===== config.mk =====
export PLATFORM = asap7
export DESIGN_NAME = pipeline_hazard_ctrl_flat
export DESIGN_NICKNAME = d
export VERILOG_FILES = /design/src/rtl/pipeline_hazard_ctrl_if.sv /design/src/rtl/pipeline_hazard_ctrl.sv /design/src/flat_wrapper.sv
export SDC_FILE = /design/constraint.sdc
export NUM_CORES = 1
export LEC_CHECK = 0
export ABC_AREA = 1
export BUFFER_PORTS_ARGS = -buffer_cell BUFx2_ASAP7_75t_R
export CAP_MARGIN = 20
export CORE_MARGIN = 1
export CORE_UTILIZATION = 50
export CORNER = BC
export DETAILED_ROUTE_END_ITERATION = 8
export GPL_ROUTABILITY_DRIVEN = 0
export GPL_TIMING_DRIVEN = 0
export PLACE_DENSITY = 0.77
export SETUP_SLACK_MARGIN = 20.0
export SLEW_MARGIN = 10
export SYNTH_ARGS = -nofsm -noshare
export SYNTH_HDL_FRONTEND = slang
export SYNTH_SLANG_ARGS = --single-unit
export TNS_END_PERCENT = 30

===== constraint.sdc =====
# times in ps, capacitances in fF
create_clock -name clk -period 730 [get_ports clk]
set_clock_uncertainty 10 [all_clocks]
set_input_delay 146 -clock clk [delete_from_list [all_inputs] [get_ports clk]]
set_output_delay 146 -clock clk [all_outputs]
set_load 2 [all_outputs]

===== src/rtl/pipeline_hazard_ctrl_if.sv =====
// Hazard-controller signal bundle for the five-stage pipeline.
// Groups the ID/EX/MEM/WB register identifiers, write enables, the branch
// redirect, the fetch-ready handshake and every controller output.
//   master : pipeline side (drives identifiers/handshake, reads controls)
//   slave  : hazard controller (reads identifiers/handshake, drives controls)
interface pipeline_hazard_ctrl_if #(
    parameter int CNT_W = 16
);
    logic [4:0]       rs1D;
    logic [4:0]       rs2D;
    logic [4:0]       rs1E;
    logic [4:0]       rs2E;
    logic [4:0]       rdE;
    logic             loadE;
    logic [4:0]       rdM;
    logic             regwriteM;
    logic [4:0]       rdW;
    logic             regwriteW;
    logic             pcsrcE;
    logic             imem_ready;
    logic             stallF;
    logic             stallD;
    logic             flushD;
    logic             flushE;
    logic [1:0]       forwardAE;
    logic [1:0]       forwardBE;
    logic [1:0]       fsm_state;
    logic [CNT_W-1:0] stall_cnt;
    logic [CNT_W-1:0] redirect_cnt;

    modport master (
        output rs1D, rs2D, rs1E, rs2E, rdE, loadE, rdM, regwriteM,
               rdW, regwriteW, pcsrcE, imem_ready,
        input  stallF, stallD, flushD, flushE, forwardAE, forwardBE,
               fsm_state, stall_cnt, redirect_cnt
    );

    modport slave (
        input  rs1D, rs2D, rs1E, rs2E, rdE, loadE, rdM, regwriteM,
               rdW, regwriteW, pcsrcE, imem_ready,
        output stallF, stallD, flushD, flushE, forwardAE, forwardBE,
               fsm_state, stall_cnt, redirect_cnt
    );
endinterface


===== src/rtl/pipeline_hazard_ctrl.sv =====
// Hazard and fetch-sequencing controller for the five-stage pipeline.
// Produces IF/ID and ID/EX stall/flush controls, EX operand forwarding
// selects, tracks multi-cycle instruction fetches (RUN / WAIT / WAIT_KILL)
// and keeps saturating stall-cycle and redirect counters.
// Ports:
//   clk   : pipeline clock
//   reset : asynchronous, active-high reset
//   hz    : slave side of pipeline_hazard_ctrl_if (all pipeline signals)
module pipeline_hazard_ctrl #(
    parameter int CNT_W = 16
) (
    input  logic                    clk,
    input  logic                    reset,
    pipeline_hazard_ctrl_if.slave   hz
);
    typedef enum logic [1:0] {
        ST_RUN       = 2'b00,
        ST_WAIT      = 2'b01,
        ST_WAIT_KILL = 2'b10,
        ST_UNUSED    = 2'b11
    } state_e;

    localparam logic [CNT_W-1:0] CNT_MAX = {CNT_W{1'b1}};
    localparam logic [CNT_W-1:0] CNT_ONE = {{(CNT_W-1){1'b0}}, 1'b1};

    state_e           state_q;
    state_e           state_d;
    logic [CNT_W-1:0] stall_cnt_q;
    logic [CNT_W-1:0] stall_cnt_d;
    logic [CNT_W-1:0] redirect_cnt_q;
    logic [CNT_W-1:0] redirect_cnt_d;

    logic             lwstall_s;
    logic             redirect_s;
    logic             stall_f_s;
    logic             stall_d_s;
    logic             flush_d_s;
    logic             flush_e_s;
    logic [1:0]       fwd_a_s;
    logic [1:0]       fwd_b_s;

    // MEM result is younger than WB, so it wins on a double match; x0 never forwards.
    function automatic logic [1:0] fwd_sel(
        input logic [4:0] rs,
        input logic [4:0] rd_m,
        input logic       we_m,
        input logic [4:0] rd_w,
        input logic       we_w
    );
        logic [1:0] sel;
        if (we_m && (rd_m != 5'd0) && (rd_m == rs)) begin
            sel = 2'b10;
        end else if (we_w && (rd_w != 5'd0) && (rd_w == rs)) begin
            sel = 2'b01;
        end else begin
            sel = 2'b00;
        end
        return sel;
    endfunction

    // Load-use detection and operand forwarding selects (forced to 00 during reset).
    always_comb begin
        lwstall_s = hz.loadE && (hz.rdE != 5'd0) &&
                    ((hz.rdE == hz.rs1D) || (hz.rdE == hz.rs2D));
        if (reset) begin
            fwd_a_s = 2'b00;
            fwd_b_s = 2'b00;
        end else begin
            fwd_a_s = fwd_sel(hz.rs1E, hz.rdM, hz.regwriteM, hz.rdW, hz.regwriteW);
            fwd_b_s = fwd_sel(hz.rs2E, hz.rdM, hz.regwriteM, hz.rdW, hz.regwriteW);
        end
    end

    // Fetch FSM next-state and stall/flush decode.
    always_comb begin
        state_d    = state_q;
        stall_f_s  = 1'b0;
        stall_d_s  = 1'b0;
        flush_d_s  = 1'b0;
        flush_e_s  = 1'b0;
        redirect_s = 1'b0;
        if (reset) begin
            state_d = ST_RUN;
        end else begin
            case (state_q)
                ST_WAIT: begin
                    // ID already holds a NOP here, so load-use cannot occur.
                    if (hz.pcsrcE) begin
                        flush_d_s  = 1'b1;
                        flush_e_s  = 1'b1;
                        redirect_s = 1'b1;
                        // A response arriving with the redirect is wrong-path and is
                        // discarded by flushD; otherwise it must still be drained.
                        state_d    = hz.imem_ready ? ST_RUN : ST_WAIT_KILL;
                    end else if (hz.imem_ready) begin
                        state_d = ST_RUN;
                    end else begin
                        stall_f_s = 1'b1;
                        flush_d_s = 1'b1;
                        state_d   = ST_WAIT;
                    end
                end
                ST_WAIT_KILL: begin
                    // PC already holds the target; just drop the stale response.
                    stall_f_s = 1'b1;
                    flush_d_s = 1'b1;
                    state_d   = hz.imem_ready ? ST_RUN : ST_WAIT_KILL;
                end
                default: begin
                    // ST_RUN and the unreachable encoding behave identically.
                    if (hz.pcsrcE) begin
                        flush_d_s  = 1'b1;
                        flush_e_s  = 1'b1;
                        redirect_s = 1'b1;
                        state_d    = hz.imem_ready ? ST_RUN : ST_WAIT_KILL;
                    end else if (lwstall_s) begin
                        // Fetched instruction stays on the bus, so the fetch state is kept.
                        stall_f_s = 1'b1;
                        stall_d_s = 1'b1;
                        flush_e_s = 1'b1;
                        state_d   = ST_RUN;
                    end else if (!hz.imem_ready) begin
                        stall_f_s = 1'b1;
                        flush_d_s = 1'b1;
                        state_d   = ST_WAIT;
                    end else begin
                        state_d = ST_RUN;
                    end
                end
            endcase
        end
    end

    // Saturating performance counter next values.
    always_comb begin
        if (stall_f_s && (stall_cnt_q != CNT_MAX)) begin
            stall_cnt_d = stall_cnt_q + CNT_ONE;
        end else begin
            stall_cnt_d = stall_cnt_q;
        end
        if (redirect_s && (redirect_cnt_q != CNT_MAX)) begin
            redirect_cnt_d = redirect_cnt_q + CNT_ONE;
        end else begin
            redirect_cnt_d = redirect_cnt_q;
        end
    end

    // State and counter registers.
    always_ff @(posedge clk or posedge reset) begin
        if (reset) begin
            state_q        <= ST_RUN;
            stall_cnt_q    <= {CNT_W{1'b0}};
            redirect_cnt_q <= {CNT_W{1'b0}};
        end else begin
            state_q        <= state_d;
            stall_cnt_q    <= stall_cnt_d;
            redirect_cnt_q <= redirect_cnt_d;
        end
    end

    assign hz.stallF       = stall_f_s;
    assign hz.stallD       = stall_d_s;
    assign hz.flushD       = flush_d_s;
    assign hz.flushE       = flush_e_s;
    assign hz.forwardAE    = fwd_a_s;
    assign hz.forwardBE    = fwd_b_s;
    assign hz.fsm_state    = state_q;
    assign hz.stall_cnt    = stall_cnt_q;
    assign hz.redirect_cnt = redirect_cnt_q;
endmodule


===== src/flat_wrapper.sv =====
// flat-port wrapper written by rule: the top's interface ports become plain ports
module pipeline_hazard_ctrl_flat 
#(
    parameter int CNT_W = 16
)
  (clk, reset, hz_rs1D, hz_rs2D, hz_rs1E, hz_rs2E, hz_rdE, hz_loadE, hz_rdM, hz_regwriteM, hz_rdW, hz_regwriteW, hz_pcsrcE, hz_imem_ready, hz_stallF, hz_stallD, hz_flushD, hz_flushE, hz_forwardAE, hz_forwardBE, hz_fsm_state, hz_stall_cnt, hz_redirect_cnt);
  pipeline_hazard_ctrl_if #(.CNT_W(CNT_W)) hz_i ();
  input  logic clk;
  input  logic reset;
  input wire logic [$bits(hz_i.rs1D)-1:0] hz_rs1D;
  input wire logic [$bits(hz_i.rs2D)-1:0] hz_rs2D;
  input wire logic [$bits(hz_i.rs1E)-1:0] hz_rs1E;
  input wire logic [$bits(hz_i.rs2E)-1:0] hz_rs2E;
  input wire logic [$bits(hz_i.rdE)-1:0] hz_rdE;
  input wire logic [$bits(hz_i.loadE)-1:0] hz_loadE;
  input wire logic [$bits(hz_i.rdM)-1:0] hz_rdM;
  input wire logic [$bits(hz_i.regwriteM)-1:0] hz_regwriteM;
  input wire logic [$bits(hz_i.rdW)-1:0] hz_rdW;
  input wire logic [$bits(hz_i.regwriteW)-1:0] hz_regwriteW;
  input wire logic [$bits(hz_i.pcsrcE)-1:0] hz_pcsrcE;
  input wire logic [$bits(hz_i.imem_ready)-1:0] hz_imem_ready;
  output wire logic [$bits(hz_i.stallF)-1:0] hz_stallF;
  output wire logic [$bits(hz_i.stallD)-1:0] hz_stallD;
  output wire logic [$bits(hz_i.flushD)-1:0] hz_flushD;
  output wire logic [$bits(hz_i.flushE)-1:0] hz_flushE;
  output wire logic [$bits(hz_i.forwardAE)-1:0] hz_forwardAE;
  output wire logic [$bits(hz_i.forwardBE)-1:0] hz_forwardBE;
  output wire logic [$bits(hz_i.fsm_state)-1:0] hz_fsm_state;
  output wire logic [$bits(hz_i.stall_cnt)-1:0] hz_stall_cnt;
  output wire logic [$bits(hz_i.redirect_cnt)-1:0] hz_redirect_cnt;
  assign hz_i.rs1D = hz_rs1D;
  assign hz_i.rs2D = hz_rs2D;
  assign hz_i.rs1E = hz_rs1E;
  assign hz_i.rs2E = hz_rs2E;
  assign hz_i.rdE = hz_rdE;
  assign hz_i.loadE = hz_loadE;
  assign hz_i.rdM = hz_rdM;
  assign hz_i.regwriteM = hz_regwriteM;
  assign hz_i.rdW = hz_rdW;
  assign hz_i.regwriteW = hz_regwriteW;
  assign hz_i.pcsrcE = hz_pcsrcE;
  assign hz_i.imem_ready = hz_imem_ready;
  assign hz_stallF = hz_i.stallF;
  assign hz_stallD = hz_i.stallD;
  assign hz_flushD = hz_i.flushD;
  assign hz_flushE = hz_i.flushE;
  assign hz_forwardAE = hz_i.forwardAE;
  assign hz_forwardBE = hz_i.forwardBE;
  assign hz_fsm_state = hz_i.fsm_state;
  assign hz_stall_cnt = hz_i.stall_cnt;
  assign hz_redirect_cnt = hz_i.redirect_cnt;
  pipeline_hazard_ctrl #(.CNT_W(CNT_W)) u_core (.clk(clk), .reset(reset), .hz(hz_i));
endmodule

==> out/metrics.sh, run 1 <==
WORSTHOLDPATHTYPE='register to register'
DETAIL_ROUTE.VIAS_PER_CELL=5.79
CRIT_SLOWEST_CELL='BUFx6f'
PLACEMENT_ROWS=33
VDD_DROP_MAX_uV=1220
CORE-AREA_SQ_UM=80.4
FIN_CRIT_SH=0.623
SYN_INST=297
PRE_CTS_WS_PS=276
SYNTH_TOP_AREA_SHARE=0.313
CLKLATENCYLATEPIN_PS=39
BUFFER_PORTS.INSERTED=82
CHIP_HEIGHT_UM=11.1
SLEW_HEADROOM=0.605
CTS.HOLD.BUFFERS_ADDED=0
NUMCLOCKSINKS=34
POWER.TOTAL_mW=0.225
HOLD_VIOLATIONS=0
RUN_STATUS='completed'
DRT_ITER0_MARKERS=35
POST_SYNTHESIS_SEQUENTIAL_AREA_RATIO=0.313
CRITICAL_PATH.ENDPOINT_TYPE='primary output'
CRIT_TYPE='input pin to primary output'
CTS_MAX_PATH_BUFFERS=2
FIN_TNS_SETUP_PS=0
MAXCLOCKFREQUENCY_GHz=2.20
SYN_AREA_SQ_UM=41.2
MAX_CAP_VIOLATIONS=0
DIE-AREA_SQ_UM=123
VIA_COUNT=2816
MAX_STAGE_DELAY_PS=23
ANTENNA_LEFT=0
CLKSLEWWORSTSETUPHOLDPATHS_PS=27
WORST_EP_ARRIVAL_TIME_PS=299
SETUP.WORST_PATH.START_CLASS='input pin'
FINALCRITICALPERIOD_PS=455
REMAINING_DESIGN_RULE_VIOLATION_COUNT=0
TOTAL_LEAKAGE_POWER_nW=29.7
INITIAL_CORE_UTIL=0.512
YOSYS_REGISTER_BITS=34
POWER_DENSITY_nW_PER_UM2=4400
DETAILED_PLACE_HPWL_UM=615
CTS_HTREE_LEVELS=2
SYNTH_LARGEST_AREA_CELL='DFFASRHQNx1'
CLOCKROOTBUFFER='BUFx2'
CRITICAL_PATH.MAX_FANOUT=10
DIODES=0
CTS_RESIZED=0
DRT_FIRST_PASS_ITERS=2
TRITONCTS.NUM_BUFFERS=5
POST-ROUTE-CELL-AREA_SQ_UM=51.1
MAX_SLEW.WORST_PIN.SLEW_PS=126
CRIT_CHAIN='BUFx2 -> XNOR2x1 -> NAND2x1 -> NOR2x1 -> NAND2x1 -> AOI21x1 -> OAI21x1 -> AOI21x1 -> BUFx6f -> BUFx2'
GRT_PASS1_VIAS=2831
SETUP_REPAIR_AFTER_GLOBAL_ROUTING_MISSED_ITS_MARGIN='no'
SYNTH.AREA.TOP_CELLS='DFFASRHQNx1 31%, XOR2x2 9.7%, NOR2x1 7.0%'
POSTLAYOUTSETUPSLACKWORST_PS=275
CRITPATHREQUIREDTIME_PS=574
WL_PER_CELL_UM=1.49
GRT_MAX_DEGREE=41
DPL-INSTANCE-AREA_SQ_UM=50.5
SLEW_VIOLATIONS=0
NETLIST-CELL-TYPE-COUNT=34
OVERFLOW=0
FIN_NETS=461
FINAL_WIRELENGTH_UM=722
SYN-MEAN-INSTANCE-AREA_SQ_UM=0.139
AREA_DELTA_SYNTH_FINAL_PCT=24.2
IO_PINS=84
SYNTH.YOSYS.WARNINGS=1
DRIVE_ABOVE_1_SHARE=0.436
TRITONCTS='done'
DIE_X_UM=11.1
GRT_PASS1_WL_UM=1230
REPORT.FINAL.SETUP_VIOL=0
GRT.TOTAL_USAGE=0.0753
CTS.REPAIR_TIMING.SETUP_BUFFER_COUNT=0
==> per-layer routing <==
layer  part of all wire  routed length [um]  global-route usage  up-vias
M4                 0.12                  89              0.0434       34
M5                0.043                  31              0.0259        0
M1                    -                   -                   -     1129
M6                    0                   0                   0        0
M2                 0.36                 257               0.155     1491
M3                 0.48                 344               0.147      162
M7                    0                   0                   0        -
==> final cells by class <==
| cell class | count | area (sq um) |
|---|---|---|
| plain buffers | 4 | 0.554 |
| clock buffers | 5 | 0.365 |
| clock inverters | 3 | 0.248 |
| fillers | 464 | 29.2 |
| inverters | 52 | 2.70 |
| multi-input cells | 206 | 25.0 |
| flip-flops and latches | 34 | 12.9 |
| well taps | 66 | 1.92 |
| tie cells | 34 | 1.49 |
| repair buffers | 82 | 5.98 |
==> cell families after synthesis <==
logic type,after synthesis,share of synthesized area
XOR/XNOR,44,0.173
flip-flops,34,0.313
AO/OA/AOI/OAI,47,0.128
buffers and inverters,56,0.0790
other,1,0.00106
AND/OR/NAND/NOR,115,0.306
==> per-stage QoR <==
step / util / hold WS (ps) / cells
3_5_place_dp: 0.629 / 29.8 / 478
2_1_floorplan: - / 28.1 / 330
4_1_cts: 0.636 / 30.2 / 486
3_3_place_gp: 0.629 / 29.4 / 478
6_report: 0.636 / 30.1 / 486
5_1_grt: 0.636 / 31.4 / 486
==> final timing paths <==
kind	slack, ps	cells after the start	to	startpoint
hold reg to reg	30	1	u_core.hz.redirect_cnt[4]	u_core.hz.redirect_cnt[4]
setup / recovery	275	10	hz_stallF	hz_rdE[0]
max in group asynchronous	557	2	u_core.hz.stall_cnt[9]	reset
min in group asynchronous	127	2	u_core.hz.fsm_state[0]	reset
hold / removal	30	1	u_core.hz.redirect_cnt[4]	u_core.hz.redirect_cnt[4]
setup reg to reg	488	8	u_core.hz.stall_cnt[4]	u_core.hz.stall_cnt[0]
==> cells in the mapped netlist <==
| cell type | number |
|---|---|
| AND2x2 | 10 |
| AND2x4 | 5 |
| AND3x1 | 6 |
| AND3x4 | 1 |
| AND4x1 | 4 |
| AND5x1 | 2 |
| AO21x1 | 6 |
| AOI21x1 | 15 |
| BUFx4f | 1 |
| BUFx6f | 3 |
| DFFASRHQNx1 | 34 |
| INVx1 | 38 |
| INVx11 | 1 |
| INVx2 | 9 |
| INVx3 | 3 |
| INVx5 | 1 |
| NAND2x1 | 23 |
| NAND2x2 | 2 |
| NAND3x1 | 5 |
| NAND3x2 | 3 |
| NOR2x1 | 33 |
| NOR2x2 | 8 |
| NOR3x1 | 2 |
| NOR3x2 | 1 |
| OA21x2 | 3 |
| OAI21x1 | 23 |
| OR2x2 | 2 |
| OR3x1 | 2 |
| OR4x1 | 5 |
| OR5x1 | 1 |
| TIEHIx1 | 1 |
| XNOR2x1 | 4 |
| XNOR2x2 | 15 |
| XOR2x2 | 25 |
==> layout by cell type, fill, tap and decap left out <==
cell and count:
INVx1 38, NAND3x2 3, INVx3 5, INVx2 9, BUFx6f 3, OA21x2 3, NAND3x1 5, NOR2x1 33
AND5x1 2, AND3x1 6, AO21x1 6, NOR3x1 2, BUFx4f 1, NAND2x2 2, XNOR2x2 15, AND2x4 5
INVx5 2, NAND2x1 23, NOR2x2 8, TIEHIx1 34, NOR3x2 1, AND2x2 10, AND3x4 1, DFFASRHQNx1 34
INVx11 1, XNOR2x1 4, OR2x2 2, AND4x1 4, OAI21x1 23, OR4x1 5, BUFx2 87, AOI21x1 15
XOR2x2 25, OR5x1 1, OR3x1 2
==> report_power, final <==
group | internal, mW | switching [mW]
Sequential | 0.0679 | 0.0137
Combinational | 0.0507 | 0.0536
Clock | 0.0120 | 0.0267
==> worst max-delay path: cells and delay by family <==
kind,cells,cell delay [ps]
compound gates,3,38
simple gates,3,37
buf+inv,3,57
xor+xnor,1,17
==> registers in the layout (all words and copies together), names as in the netlist <==
register,count
u_core.hz.fsm_state,2
u_core.hz.redirect_cnt,16
u_core.hz.stall_cnt,16
No activity file was read; power rests on OpenSTA's default activity.
==> run 2: changes to the inputs <==
- CORE_UTILIZATION: 50 -> 49
- PLACE_DENSITY: 0.77 -> 0.78
- clock period: 730 -> 370 ps (I/O delays scaled with it)
==> run 2 against run 1 <==
Final area unchanged. Register-to-register slack worse by 360 ps. Power rose by 97%. Combinational power is 98% higher. Wire length rose by 2.1%. Global-route usage about the same. Hold slack worse by 0.095 ps. Final cell count did not move. Flip-flop and latch count unchanged. Non-clock buffer count did not move. Setup slack worse by 220 ps.
==> out/metrics.sh, run 2 (synthesis gave the netlist of run 1 again) <==
CRIT-REG2REG-LAUNCH='u_core.hz.stall_cnt[0]'
WORST_SETUP_SLACK_FOR_REGISTER_TO_REGISTER_PATHS_PS=128
INITIAL_CORE_UTIL=0.506
DRT_ITER0_MARKERS=44
ANTENNA_LEFT=0
DIODES=0
SLEW_VIOLATIONS=0
REPORT.FINAL.SETUP_VIOL=0
DETAIL_ROUTE.VIAS_PER_CELL=5.75
FINISH.CELL_COUNT_WITHOUT_FILLERS=486
BUFFER_PORTS.INSERTED=82
VIA_COUNT=2796
WORSTHOLDSTART='u_core.hz.redirect_cnt[4]'
MAX_STAGE_DELAY_PS=56
PLACEMENT_ROWS=33
TRITONCTS.NUM_BUFFERS=5
CRIT_CHAIN='INVx3 -> NOR2x2 -> NOR2x1 -> INVx1 -> NOR2x1 -> OAI21x1 -> AOI21x1 -> BUFx6f -> BUFx2'
REMAINING_DESIGN_RULE_VIOLATION_COUNT=0
NUMBER_OF_PLACED_CELLS_COUNTING_WELL_TAPS=478
MOSTFREQUENTLAYOUTCELL='BUFx2'
MAXCLOCKFREQUENCY_GHz=3.21
DIE-AREA_SQ_UM=125
MAX_CAP_VIOLATIONS=0
CORE-AREA_SQ_UM=81.3
NUMBER_OF_CELLS_TRAVERSED_BY_THE_WORST_HOLD_PATH=1
REG2REG_DEPTH=11
CRITICAL_PATH.MAX_FANOUT=10
FIN_CRIT_SH=0.841
AREA_DELTA_SYNTH_FINAL_PCT=24.2
POWER_DENSITY_nW_PER_UM2=8680
GRT_PASS1_WL_UM=1230
DIE_X_UM=11.2
WORSTHOLDPATHTYPE='register to register'
VDD_DROP_MAX_uV=2450
CLKLATENCYLATEPIN_PS=39
POWER.TOTAL_mW=0.444
CRIT_SLOWEST_CELL='DFFASRHQNx1'
FIN_NETS=461
FINALCOREUTILIZATION=0.629
MAX_SLEW.WORST_PIN.SLEW_PS=128
TIMING.HOLD.WORST_ENDPOINT='u_core.hz.redirect_cnt[4]'
GRT.TOTAL_USAGE=0.0757
CTS.HOLD.BUFFERS_ADDED=0
WORST_EP_ARRIVAL_TIME_PS=227
DRT_FIRST_PASS_ITERS=3
DRIVE_ABOVE_1_SHARE=0.436
CTS_MAX_PATH_BUFFERS=2
FINALCRITICALPERIOD_PS=311
GRT_MAX_DEGREE=41
DETAILED_PLACE_HPWL_UM=624
RUN_STATUS='completed'
SETUP.WORST_PATH.START_CLASS='register'
LAYOUT.CELLS.MOST_COMMON_LIST='87 x BUFx2, 38 x INVx1, 34 x DFFASRHQNx1, 34 x TIEHIx1, 33 x NOR2x1'
CLOCKROOTBUFFER='BUFx2'
WL_PER_CELL_UM=1.52
FIN_TNS_SETUP_PS=0
CRITICAL_PATH.ENDPOINT_TYPE='primary output'
TOTAL_LEAKAGE_POWER_nW=29.7
CRITPATHREQUIREDTIME_PS=286
CRIT_TYPE='register to primary output'
CPMOSTUSEDCELL='NOR2x1'
TRITONCTS='done'
HOLD_VIOLATIONS=0
SETUP_REPAIR_AFTER_GLOBAL_ROUTING_MISSED_ITS_MARGIN='no'
OVERFLOW=0
GRT_PASS1_VIAS=2823
IO_PINS=84
CTS_RESIZED=0
REG2REG_TO='u_core.hz.stall_cnt[7]'
CLKSLEWWORSTSETUPHOLDPATHS_PS=27
NUMCLOCKSINKS=34
SLEW_HEADROOM=0.600
CTS.REPAIR_TIMING.SETUP_BUFFER_COUNT=0
FINAL_WIRELENGTH_UM=737
CTS_HTREE_LEVELS=2
CHIP_HEIGHT_UM=11.2
## run 2: critical path, delay by kind of cell (launching register included)
kind	cells	cell delay (ps)
flops	1	56
simple gates	3	34
compound gates	2	32
buf+inv	4	63
## run 2: area by class of cell
type | count | area, sq um
clock inverters | 3 | 0.248
flip-flops and latches | 34 | 12.9
inverters | 52 | 2.70
well taps | 66 | 1.92
clock buffers | 5 | 0.365
repair buffers | 82 | 5.98
tie cells | 34 | 1.49
fillers | 452 | 30.2
plain buffers | 4 | 0.554
multi-input cells | 206 | 25.0
## run 2: worst max path at each step
stage	startpoint	endpoint	cells after the start
after global placement	hz_rdE[0]	hz_stallF	10
after CTS	u_core.hz.fsm_state[0]	hz_stallF	9
after global routing	u_core.hz.fsm_state[0]	hz_stallF	9
after detailed placement	hz_rdE[0]	hz_stallF	10
after floorplan	reset	u_core.hz.redirect_cnt[9]	8
final	u_core.hz.fsm_state[0]	hz_stallF	9
## run 2: where the power goes
| part | switching, mW | internal, mW |
|---|---|---|
| combinational | 0.106 | 0.100 |
| sequential | 0.0269 | 0.134 |
| clock | 0.0529 | 0.0237 |
## run 2: routing by layer
layer / part of all wire / wire length (um) / track usage / vias up
M1: - / - / - / 1128
M2: 0.36 / 264 / 0.147 / 1493
M3: 0.48 / 355 / 0.154 / 135
M4: 0.11 / 83 / 0.0429 / 40
M5: 0.045 / 33 / 0.0263 / 0
M6: 0 / 0 / 0 / 0
M7: 0 / 0 / 0 / -
## run 2: stage by stage
| stage | hold WS, ps | worst slack [ps] | area (sq um) |
|---|---|---|---|
| 2_1_floorplan | 28.1 | 92.7 | 42.6 |
| 3_3_place_gp | 29.3 | 60.8 | 50.5 |
| 3_5_place_dp | 30.0 | 59.4 | 50.5 |
| 4_1_cts | 29.1 | 58.8 | 51.1 |
| 5_1_grt | 27.8 | 49.6 | 51.1 |
| 6_report | 30.0 | 58.8 | 51.1 |
